This design was run with modified .lib files in place of the original ASAP7 PDK's. Gate delays, capacitances and power were changed (see the excerpt below), so these are not the results of the original ASAP7. The PDK's .lef, .gds and wire RC files are unchanged.

### src/rtl/snake_dir_ctrl.sv
// snake_dir_ctrl: turns debounced button presses into a 2-deep queue of
// direction changes and applies one queued change per game tick.
// Build option: define REVERSE_BLOCK_EN to discard presses that would
// reverse the snake onto itself. When it is undefined, no reverse-detect
// logic is built.
module snake_dir_ctrl #(
  parameter logic [1:0] INIT_DIR = 2'b11
) (
  input  logic       clk,
  input  logic       rst,
  input  logic       btn_up,
  input  logic       btn_down,
  input  logic       btn_left,
  input  logic       btn_right,
  input  logic       tick,
  output logic [1:0] dir,
  output logic       turned,
  output logic [1:0] q_count,
  output logic       drop
);

  localparam int unsigned DIR_W = 2;
  localparam int unsigned BTN_N = 4;

  localparam logic [DIR_W-1:0] DIR_UP    = 2'b00;
  localparam logic [DIR_W-1:0] DIR_DOWN  = 2'b01;
  localparam logic [DIR_W-1:0] DIR_LEFT  = 2'b10;
  localparam logic [DIR_W-1:0] DIR_RIGHT = 2'b11;

  // Button levels, packed as {up, down, left, right}.
  logic [BTN_N-1:0] lvl;
  logic [BTN_N-1:0] prev;
  logic [BTN_N-1:0] ev;

  // Queue storage: fifo0 is the head, fifo1 is the second entry.
  logic [DIR_W-1:0] fifo0;
  logic [DIR_W-1:0] fifo1;

  logic             ev_valid;
  logic [DIR_W-1:0] cand;
  logic [DIR_W-1:0] ref_dir;
  logic             accept;
  logic             pop;

  logic [DIR_W-1:0] dir_n;
  logic [DIR_W-1:0] fifo0_n;
  logic [DIR_W-1:0] fifo1_n;
  logic [1:0]       q_count_n;
  logic             turned_n;
  logic             drop_n;

  assign lvl = {btn_up, btn_down, btn_left, btn_right};
  assign ev  = lvl & ~prev;

  // Edge-detect, arbitrate, filter, and compute the next queue and direction state.
  always_comb begin
    ev_valid  = |ev;
    cand      = DIR_RIGHT;
    ref_dir   = dir;
    accept    = 1'b0;
    pop       = 1'b0;
    dir_n     = dir;
    fifo0_n   = fifo0;
    fifo1_n   = fifo1;
    q_count_n = q_count;
    turned_n  = 1'b0;
    drop_n    = 1'b0;

    // When several buttons rise together, up wins, then down, then left.
    if (ev[3])      cand = DIR_UP;
    else if (ev[2]) cand = DIR_DOWN;
    else if (ev[1]) cand = DIR_LEFT;
    else            cand = DIR_RIGHT;

    // Compare a new press against the newest pending direction, not the current one.
    case (q_count)
      2'd1:    ref_dir = fifo0;
      2'd2:    ref_dir = fifo1;
      default: ref_dir = dir;
    endcase

`ifdef REVERSE_BLOCK_EN
    accept = ev_valid && (cand != ref_dir) &&
             (cand != {ref_dir[1], ~ref_dir[0]});
`else
    accept = ev_valid && (cand != ref_dir);
`endif

    pop = tick && (q_count != 2'd0);

    if (pop) begin
      dir_n    = fifo0;
      turned_n = 1'b1;
      fifo0_n  = fifo1;
      fifo1_n  = 2'b00;
      if (accept) begin
        // A push in the same cycle as a pop keeps the queue depth, so a full queue cannot drop.
        if (q_count == 2'd1) fifo0_n = cand;
        else                 fifo1_n = cand;
      end else begin
        q_count_n = 2'(q_count - 2'd1);
      end
    end else if (accept) begin
      case (q_count)
        2'd0: begin
          fifo0_n   = cand;
          q_count_n = 2'd1;
        end
        2'd1: begin
          fifo1_n   = cand;
          q_count_n = 2'd2;
        end
        default: drop_n = 1'b1;
      endcase
    end
  end

  // Register all state. Reset sets the previous-level bits to 1 so that buttons held through reset stay silent.
  always_ff @(posedge clk) begin
    if (rst) begin
      prev    <= {BTN_N{1'b1}};
      dir     <= INIT_DIR;
      fifo0   <= 2'b00;
      fifo1   <= 2'b00;
      q_count <= 2'd0;
      turned  <= 1'b0;
      drop    <= 1'b0;
    end else begin
      prev    <= lvl;
      dir     <= dir_n;
      fifo0   <= fifo0_n;
      fifo1   <= fifo1_n;
      q_count <= q_count_n;
      turned  <= turned_n;
      drop    <= drop_n;
    end
  end

endmodule

### config.mk
export PLATFORM = asap7
export DESIGN_NAME = snake_dir_ctrl
export DESIGN_NICKNAME = d
export VERILOG_FILES = /design/src/rtl/snake_dir_ctrl.sv
export SDC_FILE = /design/constraint.sdc
export NUM_CORES = 1
export LEC_CHECK = 0
export BUFFER_PORTS_ARGS = -buffer_cell BUFx4_ASAP7_75t_R
export CAP_MARGIN = 25
export CORE_MARGIN = 2.5
export CORE_UTILIZATION = 40
export CORNER = TC
export DETAILED_ROUTE_END_ITERATION = 16
export PLACE_DENSITY = 0.6
export SYNTH_ARGS = -nofsm -noshare
export SYNTH_HDL_FRONTEND = slang
export SYNTH_SLANG_ARGS = --single-unit
export TC_NLDM_LIB_FILES = /design/modified/asap7sc7p5t_AO_RVT_TT_nldm_211120.lib /design/modified/asap7sc7p5t_INVBUF_RVT_TT_nldm_220122.lib /design/modified/asap7sc7p5t_OA_RVT_TT_nldm_211120.lib /design/modified/asap7sc7p5t_SIMPLE_RVT_TT_nldm_211120.lib /design/modified/asap7sc7p5t_SEQ_RVT_TT_nldm_220123.lib
### constraint.sdc
# times in ps, capacitances in fF
create_clock -name clk -period 710 [get_ports clk]
set_input_delay 71 -clock clk [delete_from_list [all_inputs] [get_ports clk]]
set_output_delay 71 -clock clk [all_outputs]
set_load 5 [all_outputs]
### asap7_excerpts/config.mk
# From asap7/config.mk (excerpt)
# A value set with ?= is a default, which the design's own settings replace.
export DONT_USE_CELLS          = *x1p*_ASAP7* *xp*_ASAP7*
export DONT_USE_CELLS          += SDF* ICG*
export PLACE_DENSITY ?= 0.60
export MIN_ROUTING_LAYER       ?= M2
export MIN_CLK_ROUTING_LAYER   ?= M4
export MAX_ROUTING_LAYER       ?= M7
### asap7_excerpts/tech.lef
# From asap7/lef/asap7_tech_1x_201209.lef (excerpt)
LAYER M1
  TYPE ROUTING ;
  DIRECTION VERTICAL ;
  PITCH 0.036 ;
  WIDTH 0.018 ;
END M1
LAYER M2
  TYPE ROUTING ;
  DIRECTION HORIZONTAL ;
  WIDTH 0.018 ;
  PITCH 0.045 0.036 ;
END M2
LAYER M3
  TYPE ROUTING ;
  DIRECTION VERTICAL ;
  PITCH 0.036 ;
  WIDTH 0.018 ;
END M3
LAYER M4
  TYPE ROUTING ;
  DIRECTION HORIZONTAL ;
  PITCH 0.048 ;
  WIDTH 0.024 ;
END M4
LAYER M5
  TYPE ROUTING ;
  DIRECTION VERTICAL ;
  PITCH 0.048 ;
  WIDTH 0.024 ;
END M5
LAYER M6
  TYPE ROUTING ;
  DIRECTION HORIZONTAL ;
  PITCH 0.064 ;
  WIDTH 0.032 ;
END M6
LAYER M7
  TYPE ROUTING ;
  DIRECTION VERTICAL ;
  PITCH 0.064 ;
  WIDTH 0.032 ;
  TYPE ROUTING ;
  DIRECTION VERTICAL ;
END M7
# From asap7/lef/asap7sc7p5t_28_R_1x_220121a.lef (excerpt)
SITE asap7sc7p5t
  CLASS CORE ;
  SIZE 0.054 BY 0.270 ;
END asap7sc7p5t
### asap7_excerpts/setRC.tcl
# From asap7/setRC.tcl (excerpt)
# Resistance in kohm and capacitance in fF, per um of wire. Final timing uses extracted values instead.
set_layer_rc -layer M2 -resistance 4.62311E-02 -capacitance 1.84542E-01
set_layer_rc -layer M3 -resistance 3.63251E-02 -capacitance 1.53955E-01
set_layer_rc -layer M4 -resistance 2.03083E-02 -capacitance 1.89434E-01
set_layer_rc -layer M5 -resistance 1.93005E-02 -capacitance 1.71593E-01
set_layer_rc -layer M6 -resistance 1.18619E-02 -capacitance 1.76146E-01
set_layer_rc -layer M7 -resistance 1.25311E-02 -capacitance 1.47030E-01
set_wire_rc -signal -resistance 3.23151E-02 -capacitance 1.73323E-01
set_wire_rc -clock -resistance 5.13971E-02 -capacitance 1.44549E-01
### asap7_excerpts/modified/cells.lib
/* Modified .lib (not the original ASAP7 values) */
/* An excerpt, not the whole library; the values are the modified ones that the flow read. It holds,
   for a selection of cell families, the type with the most total area after synthesis of run 1.
   Some cells of the worst setup path after synthesis of run 1 are included. Delay tables are given
   for some arcs of that path, cut to the rows and columns near its slews and loads. Of an arc's
   conditions, only those that set its delay on the path are kept. The other tables are samples, cut
   to their first index points. Units and nominal conditions, the same in each file, are given once.
   Everything else is left out. */
/* /design/modified/asap7sc7p5t_AO_RVT_TT_nldm_211120.lib (modified) */
library (asap7sc7p5t_AO_RVT_TT_nldm_211120) {
  delay_model : table_lookup;
  capacitive_load_unit (1,ff);
  leakage_power_unit : "1pW";
  time_unit : "1ps";
  voltage_unit : "1V";
  nom_voltage : 0.7;
  lu_table_template (delay_template_7x7_x1) {
    variable_1 : input_net_transition;
    variable_2 : total_output_net_capacitance;
  }
  power_lut_template (power_template_7x7_x1) {
    variable_1 : input_transition_time;
    variable_2 : total_output_net_capacitance;
  }
  cell (AO21x1_ASAP7_75t_R) {
    area : 0.08748;
    leakage_power () {
      value : 150.453;
    }
    pin (Y) {
      direction : output;
      function : "(A1 * A2) + (B)";
      internal_power () {
        related_pin : "B";
        when : "(!A1 * !A2)";
        rise_power (power_template_7x7_x1) {
          index_1 ("5, 10, 20");
          index_2 ("0.72, 1.44, 2.88");
          values ( \
            "0.120276, 0.1251, 0.12905", \
            "0.115325, 0.119877, 0.123972", \
            "0.110475, 0.114311, 0.119478" \
          );
        }
      }
    }
    pin (A1) {
      direction : input;
      capacitance : 0.606067;
    }
    pin (A2) {
      direction : input;
      capacitance : 0.621322;
    }
    pin (B) {
      direction : input;
      capacitance : 0.622103;
    }
  }
  cell (AO32x1_ASAP7_75t_R) {
    area : 0.11664;
    pin (Y) {
      direction : output;
      function : "(A1 * A2 * A3) + (B1 * B2)";
      timing () {
        related_pin : "A2";
        timing_sense : positive_unate;
        timing_type : combinational;
        when : "(A1 * A3 * B1 * !B2)";
        cell_fall (delay_template_7x7_x1) {
          index_1 ("5, 10");
          index_2 ("1.44, 2.88");
          values ( \
            "25.995, 30.7234", \
            "27.1183, 31.8571" \
          );
        }
      }
      timing () {
        related_pin : "B2";
        timing_sense : positive_unate;
        timing_type : combinational;
        when : "(A1 * A2 * !A3 * B1)";
        cell_fall (delay_template_7x7_x1) {
          index_1 ("5, 10");
          index_2 ("2.88, 5.76, 11.52");
          values ( \
            "31.3897, 39.7813, 55.5804", \
            "32.6192, 41.0119, 56.8224" \
          );
        }
      }
    }
    pin (A1) {
      direction : input;
      capacitance : 0.547615;
    }
    pin (A2) {
      direction : input;
      capacitance : 0.45439;
    }
    pin (A3) {
      direction : input;
      capacitance : 0.507206;
    }
    pin (B1) {
      direction : input;
      capacitance : 0.482926;
    }
    pin (B2) {
      direction : input;
      capacitance : 0.437235;
    }
  }
}
/* /design/modified/asap7sc7p5t_INVBUF_RVT_TT_nldm_220122.lib (modified) */
library (asap7sc7p5t_INVBUF_RVT_TT_nldm_211120) {
  lu_table_template (delay_template_7x7_x1) {
    variable_1 : input_net_transition;
    variable_2 : total_output_net_capacitance;
  }
  cell (BUFx4_ASAP7_75t_R) {
    area : 0.10206;
    pin (Y) {
      direction : output;
      function : "A";
      timing () {
        related_pin : "A";
        timing_sense : positive_unate;
        timing_type : combinational;
        cell_fall (delay_template_7x7_x1) {
          index_1 ("5, 10");
          index_2 ("2.88, 5.76");
          values ( \
            "13.3795, 15.2392", \
            "14.226, 16.0748" \
          );
        }
      }
    }
    pin (A) {
      direction : input;
      capacitance : 0.457938;
    }
  }
  cell (BUFx6f_ASAP7_75t_R) {
    area : 0.1458;
    leakage_power () {
      value : 388.808;
    }
    pin (Y) {
      direction : output;
      function : "A";
    }
    pin (A) {
      direction : input;
      capacitance : 1.02244;
    }
  }
  cell (INVx1_ASAP7_75t_R) {
    area : 0.04374;
    leakage_power () {
      value : 41.9502;
    }
    pin (Y) {
      direction : output;
      function : "!A";
      timing () {
        related_pin : "A";
        timing_sense : negative_unate;
        timing_type : combinational;
        cell_rise (delay_template_7x7_x1) {
          index_1 ("5, 10, 20");
          index_2 ("0.72, 1.44, 2.88");
          values ( \
            "6.07829, 8.6603, 13.7064", \
            "7.65544, 10.222, 15.2354", \
            "10.202, 13.4364, 18.6248" \
          );
        }
      }
    }
    pin (A) {
      direction : input;
      capacitance : 0.632327;
    }
  }
}
/* /design/modified/asap7sc7p5t_OA_RVT_TT_nldm_211120.lib (modified) */
library (asap7sc7p5t_OA_RVT_TT_nldm_211120) {
  lu_table_template (delay_template_7x7_x1) {
    variable_1 : input_net_transition;
    variable_2 : total_output_net_capacitance;
  }
  cell (OA211x2_ASAP7_75t_R) {
    area : 0.11664;
    leakage_power () {
      value : 150.524;
    }
    pin (Y) {
      direction : output;
      function : "(A1 * B * C) + (A2 * B * C)";
      timing () {
        related_pin : "A1";
        timing_sense : positive_unate;
        timing_type : combinational;
        cell_rise (delay_template_7x7_x1) {
          index_1 ("5, 10, 20");
          index_2 ("1.44, 2.88");
          values ( \
            "25.2677, 29.289", \
            "26.6211, 30.6473", \
            "29.5938, 33.6056" \
          );
        }
      }
    }
    pin (A1) {
      direction : input;
      capacitance : 0.522258;
    }
    pin (A2) {
      direction : input;
      capacitance : 0.553092;
    }
    pin (B) {
      direction : input;
      capacitance : 0.421379;
    }
    pin (C) {
      direction : input;
      capacitance : 0.432766;
    }
  }
}
/* /design/modified/asap7sc7p5t_SIMPLE_RVT_TT_nldm_211120.lib (modified) */
library (asap7sc7p5t_SIMPLE_RVT_TT_nldm_211120) {
  lu_table_template (delay_template_7x7_x1) {
    variable_1 : input_net_transition;
    variable_2 : total_output_net_capacitance;
  }
  power_lut_template (power_template_7x7_x1) {
    variable_1 : input_transition_time;
    variable_2 : total_output_net_capacitance;
  }
  cell (AND2x2_ASAP7_75t_R) {
    area : 0.08748;
    leakage_power () {
      value : 185.735;
    }
    pin (Y) {
      direction : output;
      function : "(A * B)";
    }
    pin (A) {
      direction : input;
      capacitance : 0.618657;
    }
    pin (B) {
      direction : input;
      capacitance : 0.673692;
    }
  }
  cell (AND5x1_ASAP7_75t_R) {
    area : 0.11664;
    pin (Y) {
      direction : output;
      function : "(A * B * C * D * E)";
      timing () {
        related_pin : "C";
        timing_sense : positive_unate;
        timing_type : combinational;
        cell_rise (delay_template_7x7_x1) {
          index_1 ("5, 10, 20");
          index_2 ("5.76, 11.52, 23.04");
          values ( \
            "54.8946, 76.777, 119.245", \
            "55.9395, 77.8316, 120.299", \
            "57.7448, 79.6329, 122.103" \
          );
        }
      }
    }
    pin (A) {
      direction : input;
      capacitance : 0.659781;
    }
    pin (B) {
      direction : input;
      capacitance : 0.598607;
    }
    pin (C) {
      direction : input;
      capacitance : 0.59742;
    }
    pin (D) {
      direction : input;
      capacitance : 0.599261;
    }
    pin (E) {
      direction : input;
      capacitance : 0.646431;
    }
  }
  cell (NAND2x1_ASAP7_75t_R) {
    area : 0.08748;
    leakage_power () {
      value : 87.5861;
    }
    pin (Y) {
      direction : output;
      function : "(!A) + (!B)";
      timing () {
        related_pin : "A";
        timing_sense : negative_unate;
        timing_type : combinational;
        cell_rise (delay_template_7x7_x1) {
          index_1 ("5, 10");
          index_2 ("0.72, 1.44, 2.88");
          values ( \
            "5.29232, 6.80406, 9.75263", \
            "6.16717, 7.72854, 10.6673" \
          );
        }
      }
      internal_power () {
        related_pin : "B";
        rise_power (power_template_7x7_x1) {
          index_1 ("5, 10");
          index_2 ("0.72, 1.44");
          values ( \
            "0.141543, 0.147174", \
            "0.135975, 0.140386" \
          );
        }
      }
    }
    pin (A) {
      direction : input;
      capacitance : 1.0793;
    }
    pin (B) {
      direction : input;
      capacitance : 1.07946;
    }
  }
  cell (NOR2x1_ASAP7_75t_R) {
    area : 0.08748;
    leakage_power () {
      value : 63.1884;
    }
    pin (Y) {
      direction : output;
      function : "(!A * !B)";
      timing () {
        related_pin : "A";
        timing_sense : negative_unate;
        timing_type : combinational;
        cell_rise (delay_template_7x7_x1) {
          index_1 ("5, 10, 20");
          index_2 ("0.72, 1.44");
          values ( \
            "6.93212, 9.02769", \
            "8.05518, 10.1673", \
            "9.83828, 12.1885" \
          );
        }
      }
    }
    pin (A) {
      direction : input;
      capacitance : 0.89121;
    }
    pin (B) {
      direction : input;
      capacitance : 0.90529;
    }
  }
  cell (OR2x2_ASAP7_75t_R) {
    area : 0.08748;
    leakage_power () {
      value : 144.179;
    }
    pin (Y) {
      direction : output;
      function : "(A) + (B)";
    }
    pin (A) {
      direction : input;
      capacitance : 0.618195;
    }
    pin (B) {
      direction : input;
      capacitance : 0.635332;
    }
  }
  cell (OR3x1_ASAP7_75t_R) {
    area : 0.08748;
    pin (Y) {
      direction : output;
      function : "(A) + (B) + (C)";
      timing () {
        related_pin : "A";
        timing_sense : positive_unate;
        timing_type : combinational;
        cell_fall (delay_template_7x7_x1) {
          index_1 ("20, 40");
          index_2 ("0.72, 1.44");
          values ( \
            "15.7176, 17.6187", \
            "18.6179, 20.562" \
          );
        }
      }
    }
    pin (A) {
      direction : input;
      capacitance : 0.721641;
    }
    pin (B) {
      direction : input;
      capacitance : 0.674736;
    }
    pin (C) {
      direction : input;
      capacitance : 0.675085;
    }
  }
}
/* /design/modified/asap7sc7p5t_SEQ_RVT_TT_nldm_220123.lib (modified) */
library (asap7sc7p5t_SEQ_RVT_TT_nldm_220123) {
  lu_table_template (delay_template_7x7) {
    variable_1 : input_net_transition;
    variable_2 : total_output_net_capacitance;
  }
  power_lut_template (passive_power_template_7x1) {
    variable_1 : input_transition_time;
  }
  cell (DFFHQNx1_ASAP7_75t_R) {
    area : 0.2916;
    leakage_power () {
      value : 172.303;
    }
    pin (QN) {
      direction : output;
      function : "IQN";
      timing () {
        related_pin : "CLK";
        timing_sense : non_unate;
        timing_type : rising_edge;
        cell_rise (delay_template_7x7) {
          index_1 ("5, 10, 20");
          index_2 ("0.72, 1.44");
          values ( \
            "35.6331, 39.3365", \
            "36.9446, 40.6522", \
            "39.4209, 43.1295" \
          );
        }
      }
    }
    pin (CLK) {
      direction : input;
      capacitance : 0.41302;
      internal_power () {
        when : "(!D * !QN)";
        fall_power (passive_power_template_7x1) {
          index_1 ("5, 10");
          values ( \
            "0.568099, 0.564701" \
          );
        }
      }
    }
    pin (D) {
      direction : input;
      capacitance : 0.486175;
    }
    ff (IQN,IQNN) {
      clocked_on : "CLK";
      next_state : "!D";
    }
  }
}
(results with the modified .lib)
# Word-level counts from Yosys, hierarchy flattened
# Cells that the tools add are included.
[word_totals]
register_bits = 14
latchBits = 0
ramBits = 0
mem_bits_ro = 0
output_inout_bits = 6
n_memories = 0
[classes]
n_addsub = 1
mul = 0
n_div = 0
magnitude_cmp = 0
eq_ne = 4
shifts = 0
muxes = 18
bitwise_logic = 3
reduce_logical = 12
[op_table]
columns = ["cell", "n"]
rows = [
  ["$mux 2", 13],
  ["$pmux 2 s2", 2],
  ["$reduce_bool 2->1", 3],
  ["$and 4x4->4", 1],
  ["$not 4->4", 1],
  ["$reduce_or 4->1", 1],
  ["$mux 1", 3],
  ["$reduce_and 3->1", 1],
  ["$reduce_bool 3->1", 1],
  ["$reduce_or 3->1", 1],
  ["$eq 2x1->1 const B", 1],
  ["$eq 2x2->1 const B", 1],
  ["$logic_and 1x1->1", 2],
  ["$logic_not 2->1", 1],
  ["$ne 2x2->1", 1],
  ["$ne 2x2->1 const B", 1],
  ["$reduce_and 2->1", 1],
  ["$reduce_or 2->1", 1],
  ["$sub 2x1->2 const B", 1],
  ["$not 1->1", 1],
]

# Logic depth before layout (Yosys ltp)
# Gate-level depths: netlist of run 1.
[logic_depth]
word_depth = 9
mapped_depth = 9

# Worst setup path after synthesis of run 1
# No wires, ideal clock.
[synth_timing]
kind = "in2reg"
startpoint = "input btn_up"
endpoint = "register fifo0[1]"
arrival_ps = 245.4
required_ps = 695.5
setup_slack_ps = 450.1
cell_stages = 8
path_buffers = 2
path_cell_list = "BUFx4 > AO32x1 > OR3x1 > AO32x1 > AOI22x1 > BUFx6f > AND5x1 > AO221x2"
[synth_via]
elab_chain_len = 6
elab_cells_between_ends = 12
[synth_lines]
columns = ["element", "line", "rtl"]
rows = [
  ["start: declaration", "11", "input logic btn_up,"],
  ["$and 4x4->4 (*)", "53", "assign ev = lvl & ~prev;"],
  ["$mux 2", "70", "if (ev[3]) cand = DIR_UP;"],
  ["$ne 2x2->1", "86", "accept = ev_valid && (cand != ref_dir);"],
  ["$logic_and 1x1->1", "86", ""],
  ["$mux 2 or $reduce_bool 2->1 (tied branches)", "-", ""],
  ["$mux 2 or $reduce_and 2->1 (tied branches)", "-", ""],
  ["end signal: assignment", "131", "fifo0 <= fifo0_n;"],
  ["end: declaration", "36", "logic [DIR_W-1:0] fifo0;"],
]
# Every way passes the cells marked *; elsewhere a longest branch is shown, timed or not. The select of a mux whose other input is x is not followed.
# A chain may end at the register's enable or synchronous reset.

# Worst setup path after layout of run 1
[layout_timing]
startpoint = "register q_count[1]"
endpoint = "register fifo0[1]"
[layout_via]
elab_chain_len = 6
elab_cells_between_ends = 14
[layout_lines]
columns = ["element", "line", "rtl"]
rows = [
  ["start: declaration", "18", "output logic [1:0] q_count,"],
  ["start signal: assignment", "133", "q_count <= q_count_n;"],
  ["$eq 2x2->1 or $eq 2x1->1 (tied branches)", "76, 98", ""],
  ["$pmux 2 s2", "76", "case (q_count)"],
  ["$ne 2x2->1", "86", ""],
  ["$logic_and 1x1->1", "86", ""],
  ["$mux 2 or $reduce_bool 2->1 (tied branches)", "-", ""],
  ["$mux 2 or $reduce_and 2->1 (tied branches)", "-", ""],
]
# Parallel ways exist; a longest one is shown, timed or not.

# Use of the excerpt's cells after synthesis of run 1
[synth_cell_usage]
columns = ["cell_type", "n", "total_area_um2"]
rows = [
  ["DFFHQNx1", 14, 4.082],
  ["NAND2x1", 14, 1.225],
  ["AO21x1", 10, 0.875],
  ["AND2x2", 6, 0.525],
  ["NOR2x1", 6, 0.525],
  ["OA211x2", 4, 0.467],
  ["BUFx6f", 3, 0.437],
  ["AO32x1", 3, 0.350],
  ["INVx1", 8, 0.350],
  ["OR2x2", 4, 0.350],
  ["OR3x1", 3, 0.262],
  ["AND5x1", 1, 0.117],
  ["BUFx4", 1, 0.102],
  ["types not in the excerpt (17)", 27, 3.426],
  ["total", 104, 13.093],
]

# Cell delays on the worst setup path before layout of run 1
# No wires, ideal clock.
[synth_launch]
kind = "in2reg"
input_arrival_ps = 71.0
[synth_arcs]
columns = ["cell_type", "pins", "edges", "in_slew_ps", "load_cap_fF", "cell_delay_ps"]
rows = [
  ["BUFx4", "A -> Y", "fall -> fall", 0.0, 4.12, 13.3],
  ["AO32x1", "B2 -> Y", "fall -> fall", 7.8, 2.95, 32.3],
  ["OR3x1", "A -> Y", "fall -> fall", 21.7, 1.05, 16.8],
  ["AO32x1", "A2 -> Y", "fall -> fall", 7.6, 2.38, 29.7],
  ["AOI22x1", "A2 -> Y", "fall -> rise", 18.8, 1.75, 16.4],
  ["BUFx6f", "A -> Y", "rise -> rise", 24.7, 7.15, 12.4],
  ["AND5x1", "C -> Y", "rise -> rise", 7.7, 0.52, 35.5],
  ["AO221x2", "C -> Y", "rise -> rise", 14.3, 0.49, 17.9],
]
[synth_path_end]
arrival_ps = 245.4
required_ps = 695.5
setup_slack_ps = 450.1

(results with the modified .lib)
==> metrics.md, run 1 <==
| Metric | Value |
|---|---|
| Outcome | finished clean |
| Gate power share | 31.2% |
| Simple-Gate Fraction of Synth Area | 28.62% |
| Total chip power | 0.06255 mW |
| Setup Skew | roughly 1.5 ps |
| Cell Count, Final, Fillers Out | 153 |
| Power Density | 4222 nW/um^2 |
| Gr busiest metal | M2 |
| Core Area | 30.62 sq um |
| M4 Use GR | between 1.5 and 2% |
| Die Y | 10.72 microns |
| Crit Path Max Fanout | 11 |
| Iteration-0 DRC Markers | 44 |
| Vias | 956 |
| Grt total ovfl | 0 |
| GRT M3 Usage | 4.781% |
| Fmax | around 3.4 GHz |
| Vias in the first global route | approximately 860 |
| Largest family of logic cells by synthesized area | simple AND/OR/NAND/NOR gates |
| Syn nets | 111 |
| Fin crit period | just under 300 ps |
| # port buffers | 12 |
| Worst setup startpoint | q_count[1] |
| Chip width | 10.72 microns |
| M2 usage in global routing | 5.951% |
| Crit path required time | 721 ps |
| TritonCTS clock tree | built |
| First-pass GRT wire length | roughly 400 microns |
| CTS Root Cell | BUFx2 |
| CTS Sinks | 14 |
| Drt wl/cell | around 1.7 microns |
| CP Class | flip-flop to flip-flop |
| Area used by multi-input combinational logic | about 7.3 sq um |
| Setup bufs post-CTS | 0 |
| Final Hold Viols | 0 |
| Max Buffers Root-to-Sink | 2 |
| Top-level I/O count | 13 |
| Largest net degree at the start of global routing | 14 |
| Fin crit share | 42.00% |
| Via-to-Cell Ratio | 6.248 |
| Flop2flop setup slack | 412 ps |
| Net Sw Power | about 0.02 mW |
| Total CTS buffers | 3 |
| Synthesis warning total | 1 |
| DP Cell Count | between 100 and 150 |
| Final setup fails | 0 |
| CP Launch Type | flip-flop |
| Register area | 4.082 sq um |
| Netlist cell types | 30 |
| Clock power frac | 24.1% |
| CTS clk-pin slew, worst paths | 13 ps |
| Setup TNS | 0 ps |
| Post-route ant nets | 0 |
| Sw frac | 32.26% |
| Post-layout util | 48.38% |
| Post-synthesis sequential area ratio | about 31% |
| Share of cells above drive strength 1 | 36.28% |
| DRT Wirelength | around 260 microns |
| Pleak | 12.72 nW |
| Detailed Place HPWL | between 150 and 200 microns |
| Die area | 114.9 sq um |
| Mapped Area | around 13 sq um |
| Relative slew slack | between 70 and 80% |
| Post-synthesis compound-gate area fraction | 27.51% |
| Fin Hold WS | between 50 and 60 ps |
| Rows | 20 |
| Max-cap viol count | 0 |
| Synth Area per Inst | 0.1259 sq um |
| Initial Util | 42.76% |
| Synth-to-layout area growth | 13.14% |
| DP Area | 14.48 sq um |
| Fill cells | 173 |
| Setup slack after layout | 411.8 ps |
| Sequential share of power | 44.7% |
| Fin. max-slew vios | 0 |
| Post-CTS Resized | 0 |
| Final design area excluding fillers | 14.81 sq um |
| Xor/xnor cell area share of the yosys netlist | 0% |
| Hold Crit Class | flip-flop to flip-flop |
| Worst R2R Start | q_count[1] |
| Most frequent cells in the layout | 14 x NAND2x1, 14 x DFFHQNx1, 12 x BUFx4 |
| Adder-cell share of the synthesized area | 0% |
| Maximum vdd ir drop | between 2 and 2.5 mV |
| NumNets Final | 121 |
| H-tree Lvls | 1 |
| Pint | 0.04236 mW |
| Routability-driven placement congestion ratio | ~0.47 |
| Pre-CTS WS | 411.1 ps |
| DRC Markers | 0 |
| CP Capture Type | flip-flop |
| HP Start | fifo0[0] |
| Clk Latency, worst-skew pair | a little over 20 ps |
| Ant diodes | 0 |
| Hold-fix buffers, CTS | 0 |
| Post-Syn Instances | between 100 and 150 |
| DRT Pass-1 Iters | 3 |
| Post-synthesis register bit count | 14 |
| Unrepaired setup endpoints after global routing | false |
| Tot GR Track Use | 2.733% |
| Data arrival, critical path | 310 ps |
| Pin slew with the least headroom to its limit | 89.75 ps |
-- synthesized netlist by cell type --
cell / n / share of area [%]
DFFHQNx1: 14 / 31
NAND2x1: 14 / 9.4
AO21x1: 10 / 6.7
INVx1: 8 / 2.7
AND2x2: 6 / 4.0
NOR2x1: 6 / 4.0
AND4x2: 4 / 3.6
OA211x2: 4 / 3.6
OR2x2: 4 / 2.7
AO221x1: 3 / 3.3
AO32x1: 3 / 2.7
AOI22x1: 3 / 3.3
BUFx6f: 3 / 3.3
OR3x1: 3 / 2.0
AND3x1: 2 / 1.3
AO221x2: 2 / 2.4
INVx2: 2 / 0.89
AND4x1: 1 / 0.78
AND5x1: 1 / 0.89
AO21x2: 1 / 0.78
AO22x1: 1 / 1.0
AOI21x1: 1 / 0.89
BUFx12f: 1 / 2.0
BUFx3: 1 / 0.67
BUFx4: 1 / 0.78
BUFx4f: 1 / 0.89
INVx11: 1 / 1.4
OA21x2: 1 / 0.78
OAI21x1: 1 / 0.89
OAI22x1: 1 / 1.1
-- path summary, 6_finish.rpt --
path         cells after the start       end
min reg2reg                      2    dir[0]
max reg2reg                      7  fifo0[1]
min                              2    dir[0]
max                              7  fifo0[1]
-- kinds of logic (layout without fill, tap and decap cells) --
| logic type | count (synthesis) | in the layout |
|---|---|---|
| buffers and inverters | 18 | 27 |
| AOI/OAI and AO/OA | 31 | 31 |
| and+or+nand+nor | 41 | 41 |
| DFF | 14 | 14 |
-- flip-flops by register name, summed over array words and instances (netlist names) --
name / flops
fifo0: 2
q_count: 2
turned: 1
dir: 2
prev: 4
fifo1: 2
drop: 1
-- worst max-delay path, cell delays in order, from the launching register on --
cell,delay (ps)
DFFHQNx1,75
INVx11,13
OA211x2,37
AO21x2,25
AO32x1,31
AOI22x1,41
AND5x1,46
AO221x2,18
-- final cells by class --
type                            instances  share of cell area (%)
Inverter                               11                   4.429
Timing Repair Buffer                   12                   8.268
Multi-Input combinational cell         72                   49.61
Clock buffer                            4                   2.264
Sequential cell                        14                   27.56
Tap cell                               40                   7.874
-- per-layer routing --
| layer | up-vias | routed length (microns) |
|---|---|---|
| M4 | 8 | 28 |
| M7 | - | 0 |
| M2 | 509 | 103 |
| M6 | 0 | 0 |
| M5 | 0 | 9 |
| M1 | 385 | - |
| M3 | 54 | 114 |
-- power by group through the flow --
stage          sequential, mW  clock (mW)  combinational [mW]
6_report               0.0280      0.0151              0.0195
5_1_grt                0.0280      0.0158              0.0204
4_1_cts                0.0280      0.0152              0.0196
3_5_place_dp           0.0285           0              0.0195
3_3_place_gp           0.0285           0              0.0195
2_1_floorplan          0.0276           0              0.0188
Power figures use the tool's default switching activity.
==> run 2: changes to the inputs <==
==> constraint.sdc (replaced) <==
# times in ps, capacitances in fF
create_clock -name clk -period 300 [get_ports clk]
set_input_delay 30 -clock clk [delete_from_list [all_inputs] [get_ports clk]]
set_output_delay 30 -clock clk [all_outputs]
set_load 5 [all_outputs]
(results with the modified .lib)
==> run 2 against run 1 <==
  * Sequential cell count stayed put
  * Clock power is 130% higher
  * Combinational power grew to 2.6 times the previous value
  * Sequential share of layout area is 0.48 points lower
  * Power is 140% higher
  * Critical path type unchanged
  * Critical endpoint is now fifo1[0]
==> metrics.md, run 2 (synthesis results as in run 1) <==
| Metric | Value |
|---|---|
| Die Y | 10.72 microns (unchanged) |
| Maximum vdd ir drop | 4.378 mV (+110%) |
| First-pass GRT wire length | 410 microns (+2.0%) |
| DRT Wirelength | 256 microns (unchanged) |
| Max reg flops | 4 (unchanged) |
| Fin. max-slew vios | 0 (unchanged) |
| CP Launch Type | flip-flop |
| Total CTS buffers | 3 (unchanged) |
| Fin crit period | 249.2 ps (-48.99 ps) |
| Tot GR Track Use | 2.806% (+0.073 points) |
| Unrepaired setup endpoints after global routing | false |
| Clock power frac | 23.4% (-0.7 points) |
| Vias in the first global route | 844 (-2.2%) |
| Vias | 963 (+0.73%) |
| Rows | 20 (unchanged) |
| DRT Pass-1 Iters | 4 (+1) |
| Setup Skew | 1.538 ps (+0.04076 ps) |
| Setup TNS | 0 ps (unchanged) |
| Sw frac | 31.63% (-0.63 points) |
| CP Capture Type | flip-flop |
| Ant diodes | 0 (unchanged) |
| Chip width | 10.72 microns (unchanged) |
| Final setup fails | 0 (unchanged) |
| Fmax | 4.013 GHz (+20%) |
| Setup slack after layout | 50.80 ps (-361.0 ps) |
| Fin Hold WS | 22.70 ps (-27.83 ps) |
| M2 usage in global routing | 6.352% (+0.40 points) |
| CP Class | flip-flop to flip-flop |
| Fill cells | 191 (+10%) |
| Setup bufs post-CTS | 0 (unchanged) |
| Routability-driven placement congestion ratio | 0.4490 (-3.4%) |
| DRC Markers | 0 (unchanged) |
| Final design area excluding fillers | 15.08 sq um (+1.8%) |
| Area used by multi-input combinational logic | 7.348 sq um (unchanged) |
| Hold Crit Class | input port to flip-flop |
| Crit path required time | 313 ps (-409 ps) |
| Grt total ovfl | 0 (unchanged) |
| CTS Root Cell | BUFx2 |
| Largest net degree at the start of global routing | 14 (unchanged) |
| Final Hold Viols | 0 (unchanged) |
| Largest register by flop count | prev |
| Gate power share | 33.8% (+2.6 points) |
| Synth-to-layout area growth | 15.14% |
| Crit Path Max Fanout | 7 (-4) |
| Cell Count, Final, Fillers Out | 156 (+2.0%) |
| Max Buffers Root-to-Sink | 2 (unchanged) |
| Total chip power | 0.1490 mW (+140%) |
| Power Density | 9881 nW/um^2 (+130%) |
| Core Area | 30.62 sq um (unchanged) |
| M4 Use GR | 1.856% (-0.071 points) |
| Register area | 4.082 sq um (unchanged) |
| Share of cells above drive strength 1 | 37.93% (+1.6 points) |
| Max stage delay on crit path | 38 ps (-37 ps) |
| Most frequent cells in the layout | 14 x NAND2x1, 14 x DFFHQNx1, 12 x BUFx4 |
| DP Cell Count | 152 (+2.0%) |
| Initial Util | 42.76% (unchanged) |
| DP Area | 14.74 sq um (+1.8%) |
| Max-cap viol count | 0 (unchanged) |
| Pin slew with the least headroom to its limit | 54.38 ps (-35.37 ps) |
| GRT M3 Usage | 4.566% (-0.21 points) |
| CTS Sinks | 14 (unchanged) |
| NumNets Final | 124 (+2.5%) |
| Via-to-Cell Ratio | 6.173 (-1.2%) |
| Post-layout util | 49.24% (+0.86 points) |
| Pre-CTS WS | 48.91 ps (-362.2 ps) |
| Outcome | finished clean |
| Pint | 0.1018 mW (+140%) |
| Relative slew slack | 83.00% (+11 points) |
| Fin crit share | 83.07% (+41 points) |
| H-tree Lvls | 1 (unchanged) |
| Slowest CP cell | AND4x2 |
| Post-route ant nets | 0 (unchanged) |
| Pleak | 13.17 nW (+3.5%) |
| Detailed Place HPWL | 198.8 microns (+1.0%) |
| Gr busiest metal | M2 |
| TritonCTS clock tree | built |
| Iteration-0 DRC Markers | 21 (-52%) |
| Hold-fix buffers, CTS | 0 (unchanged) |
| Clk Latency, worst-skew pair | 21 ps (about the same) |
| Post-CTS Resized | 0 (unchanged) |
| Data arrival, critical path | 262 ps (-48 ps) |
| Net Sw Power | 0.04712 mW (+130%) |
| Drt wl/cell | 1.641 microns (-1.9%) |
| Critical path, cell by cell | BUFx3 -> INVx11 -> OA211x2 -> AO21x2 -> AO32x1 -> AOI22x1 -> AND4x2 -> AO221x1 |
| Sequential share of power | 42.7% (-2.0 points) |
| Top-level I/O count | 13 (unchanged) |
| Die area | 114.9 sq um (unchanged) |
| # port buffers | 12 (unchanged) |
| CTS clk-pin slew, worst paths | 12 ps (about the same) |
run 2: cell count changes in the layout (fill, tap and decap cells not counted):
cell / change
BUFx3: +3
run 2: final timing paths:
kind / startpoint / end / slack [ps] / cells past startpoint
min reg2reg: fifo0[0] / dir[0] / 52 / 2
max reg2reg: q_count[1] / fifo1[0] / 51 / 8
min: btn_right / prev[0] / 23 / 2
max: q_count[1] / fifo1[0] / 51 / 8
run 2: power groups by stage:
stage	registers [mW]	clock network (mW)	logic, mW
finish	0.0636	0.0349	0.0504
CTS	0.0636	0.0360	0.0506
floorplan	0.0653	0	0.0444
global placement	0.0649	0	0.0506
detailed placement	0.0650	0	0.0504
global route	0.0638	0.0375	0.0528
run 2: per-layer routing:
| layer | routed length [microns] | vias to the layer above |
|---|---|---|
| M1 | - | 391 |
| M2 | 101 | 502 |
| M3 | 113 | 60 |
| M4 | 29 | 10 |
| M5 | 12 | 0 |
| M6 | 0 | 0 |
| M7 | 0 | - |
run 2: layout make-up:
type	instances	share of cell area, %
multi-input cells	72	48.74
flip-flops and latches	14	27.08
repair buffers	15	9.865
well taps	40	7.737
inverters	11	4.352
clock buffers	4	2.224
run 2: worst max-delay path: cells and delay by family (launching register included):
| family | cells | cell delay, ps |
|---|---|---|
| AOI/OAI and AO/OA | 5 | 140 |
| buffers and inverters | 2 | 24 |
| DFF | 1 | 37 |
| and+or+nand+nor | 1 | 38 |
==> run 3: changes to the inputs <==
--- a/config.mk
+++ b/config.mk
@@ -11,7 +11,7 @@
 export CORE_UTILIZATION = 40
 export CORNER = TC
 export DETAILED_ROUTE_END_ITERATION = 16
-export PLACE_DENSITY = 0.6
+export PLACE_DENSITY = 0.63
 export SYNTH_ARGS = -nofsm -noshare
 export SYNTH_HDL_FRONTEND = slang
 export SYNTH_SLANG_ARGS = --single-unit
==> constraint.sdc (replaced) <==
# times in ps, capacitances in fF
create_clock -name clk -period 225 [get_ports clk]
set_input_delay 22.5 -clock clk [delete_from_list [all_inputs] [get_ports clk]]
set_output_delay 22.5 -clock clk [all_outputs]
set_load 5 [all_outputs]
(results with the modified .lib)
==> run 3 against run 2 <==
  * The flow now finishes with violations (setup timing)
  * Sequential cell count unchanged
  * Via count up 10%
  * Hold slack worse by 7.9 ps
  * Final cell count up 17%
  * Non-clock buffer count up 27
  * Die area unchanged
  * Setup slack worse by 56 ps
  * Clock power up 36%
  * Critical path type unchanged
  * Critical endpoint is now fifo0[0]
  * Largest cell class unchanged
==> metrics.md, run 3 (synthesis results as in run 1) <==
| Metric | Value |
|---|---|
| Max stage delay on crit path | 42 ps (+4 ps) |
| Critical path's most frequent cell | AO32x1 |
| Total CTS buffers | 3 (unchanged) |
| Ant diodes | 0 (unchanged) |
| Wl on M2 | 116 microns (+15%) |
| Fmax | 4.345 GHz (+8.3%) |
| Crit path required time | 243 ps (-69 ps) |
| Post-layout util | 58.29% (+9.0 points) |
| Unrepaired setup endpoints after global routing | true |
| NumNets Final | 151 (+22%) |
| Pin slew with the least headroom to its limit | 58.54 ps (+4.152 ps) |
| Vias in the first global route | 1011 (+20%) |
| Detailed Place HPWL | 227.8 microns (+15%) |
| Hold Crit Class | input port to flip-flop |
| Fin crit share | 102.3% (+19 points) |
| Outcome | finished, violations left |
| Max reg flops | 4 (unchanged) |
| CTS clk-pin slew, worst paths | 13 ps (about the same) |
| Vias | 1064 (+10%) |
| Final Hold Viols | 0 (unchanged) |
| CP Class | flip-flop to flip-flop |
| CTS Sinks | 14 (unchanged) |
| DRT Wirelength | 280 microns (+9.4%) |
| Chip width | 10.72 microns (unchanged) |
| Max-cap viol count | 0 (unchanged) |
| Slowest CP cell | DFFHQNx1 |
| Setup slack after layout | -5.155 ps (-55.95 ps) |
| Routability-driven placement congestion ratio | 0.4703 (+4.7%) |
| Final setup fails | 4 (+4) |
| M4 wire length | 19 microns (-34%) |
| Data arrival, critical path | 248 ps (-14 ps) |
| Setup Skew | 1.375 ps (-0.1629 ps) |
| Cell Count, Final, Fillers Out | 183 (+17%) |
| Relative slew slack | 81.71% (-1.3 points) |
| Crit path buf inv count | 3 (+1) |
| First-pass GRT wire length | 461 microns (+12%) |
| H-tree Lvls | 1 (unchanged) |
| Most frequent cells in the layout | 26 x BUFx3, 14 x NAND2x1, 14 x DFFHQNx1 |
| Power Density | 12620 nW/um^2 (+28%) |
| Share of cells above drive strength 1 | 50.35% (+12 points) |
| Core Area | 30.62 sq um (unchanged) |
| WL M3 | 131 microns (+16%) |
| Crit Path Max Fanout | 4 (-3) |
| CP Capture Type | flip-flop |
| Pleak | 17.83 nW (+35%) |
| Top Layer Used | M5 |
| Rows | 20 (unchanged) |
| DP Cell Count | 176 (+16%) |
| Fin crit period | 230.2 ps (-19.05 ps) |
| Commonest non-fill, non-tap cell in the layout | BUFx3 |
| Maximum vdd ir drop | 5.528 mV (+26%) |
| Hold-fix buffers, CTS | 0 (unchanged) |
| Largest register by flop count | prev |
| Cell family with most CP delay | compound AO/OA/AOI/OAI gates |
| Clk Latency, worst-skew pair | 20 ps (about the same) |
| # port buffers | 12 (unchanged) |
| Critical path, cell by cell | BUFx6f -> INVx11 -> OA211x2 -> AO21x2 -> AO32x1 -> BUFx3 -> AO221x1 -> AO32x1 -> AO221x2 |
| CTS Root Cell | BUFx2 |
| Max Buffers Root-to-Sink | 2 (unchanged) |
| DRT Pass-1 Iters | 2 (-2) |
| CP Launch Type | flip-flop |
| DRC Markers | 0 (unchanged) |
| Iteration-0 DRC Markers | 26 (+24%) |
| Initial Util | 42.76% (unchanged) |
| Via-to-Cell Ratio | 5.814 (-5.8%) |
| Drt wl/cell | 1.530 microns (-6.8%) |
| Top-level I/O count | 13 (unchanged) |
| Fin. max-slew vios | 0 (unchanged) |
| Failing checks | setup timing |
| Die area | 114.9 sq um (unchanged) |
| Die Y | 10.72 microns (unchanged) |
| Largest net degree at the start of global routing | 13 (-1) |
| Post-route ant nets | 0 (unchanged) |
| TritonCTS clock tree | built |
| Synth-to-layout area growth | 36.30% |
| Grt total ovfl | 0 (unchanged) |
| Tot GR Track Use | 3.118% (+0.31 points) |
run 3: through the flow:
stage | setup slack, ps | setup TNS (ps) | total power [mW] | instance area, sq um | hold slack (ps)
finish | -5.155 | -12.27 | 0.2252 | 17.85 | 14.81
global route | -10.65 | -39.39 | 0.2321 | 17.85 | 13.65
CTS | -4.135 | -10.96 | 0.2262 | 17.85 | 14.75
detailed placement | -13.22 | -50.67 | 0.1773 | 17.19 | 37.90
global placement | -11.86 | -46.54 | 0.1769 | 17.19 | 37.79
floorplan | -17.24 | -57.96 | 0.1468 | 13.27 | 25.41
run 3: report_power, final:
group          switching [mW]  internal (mW)
Clock                  0.0227         0.0248
Sequential            0.00277         0.0807
Combinational          0.0431         0.0512
Total                  0.0686          0.157
run 3: routing by layer:
| layer | global-route usage [%] | up-vias |
|---|---|---|
| M1 | - | 445 |
| M2 | 6.843 | 569 |
| M3 | 5.909 | 40 |
| M4 | 1.178 | 10 |
| M5 | 1.263 | 0 |
| M6 | 0 | 0 |
| M7 | 0 | - |
run 3: worst register-to-register path, stage by stage (launching register included):
cell and delay [ps]:
DFFHQNx1 42, BUFx6f 12, INVx11 5, OA211x2 32, AO21x2 22, AO32x1 27, BUFx3 10, AO221x1 25
AO32x1 23, AO221x2 29
run 3: final timing paths:
path	slack (ps)	cells after the start	start	end
worst max-delay path	-5	9	q_count[1]	fifo0[0]
worst min register to register	57	3	fifo0[0]	dir[0]
worst min-delay path	15	2	btn_right	prev[0]
worst max register to register	-5	9	q_count[1]	fifo0[0]
run 3: timing repair:
action / 4_1_cts / 5_1_grt
gates cloned: 0 / 0
endpoints found under the setup margin: 5 / 5
pin swaps: 6 / 0
setup buffers: 3 / 0
hold endpoints to repair: 0 / 0
resized for setup: 2 / 0
run 3: layout make-up:
class	count	area (sq um)
Inverter	11	0.6561
Tap cell	40	1.166
Multi-Input combinational cell	72	7.523
Fill cell	184	12.77
Sequential cell	14	4.082
Timing Repair Buffer	42	4.082
Clock buffer	4	0.3353
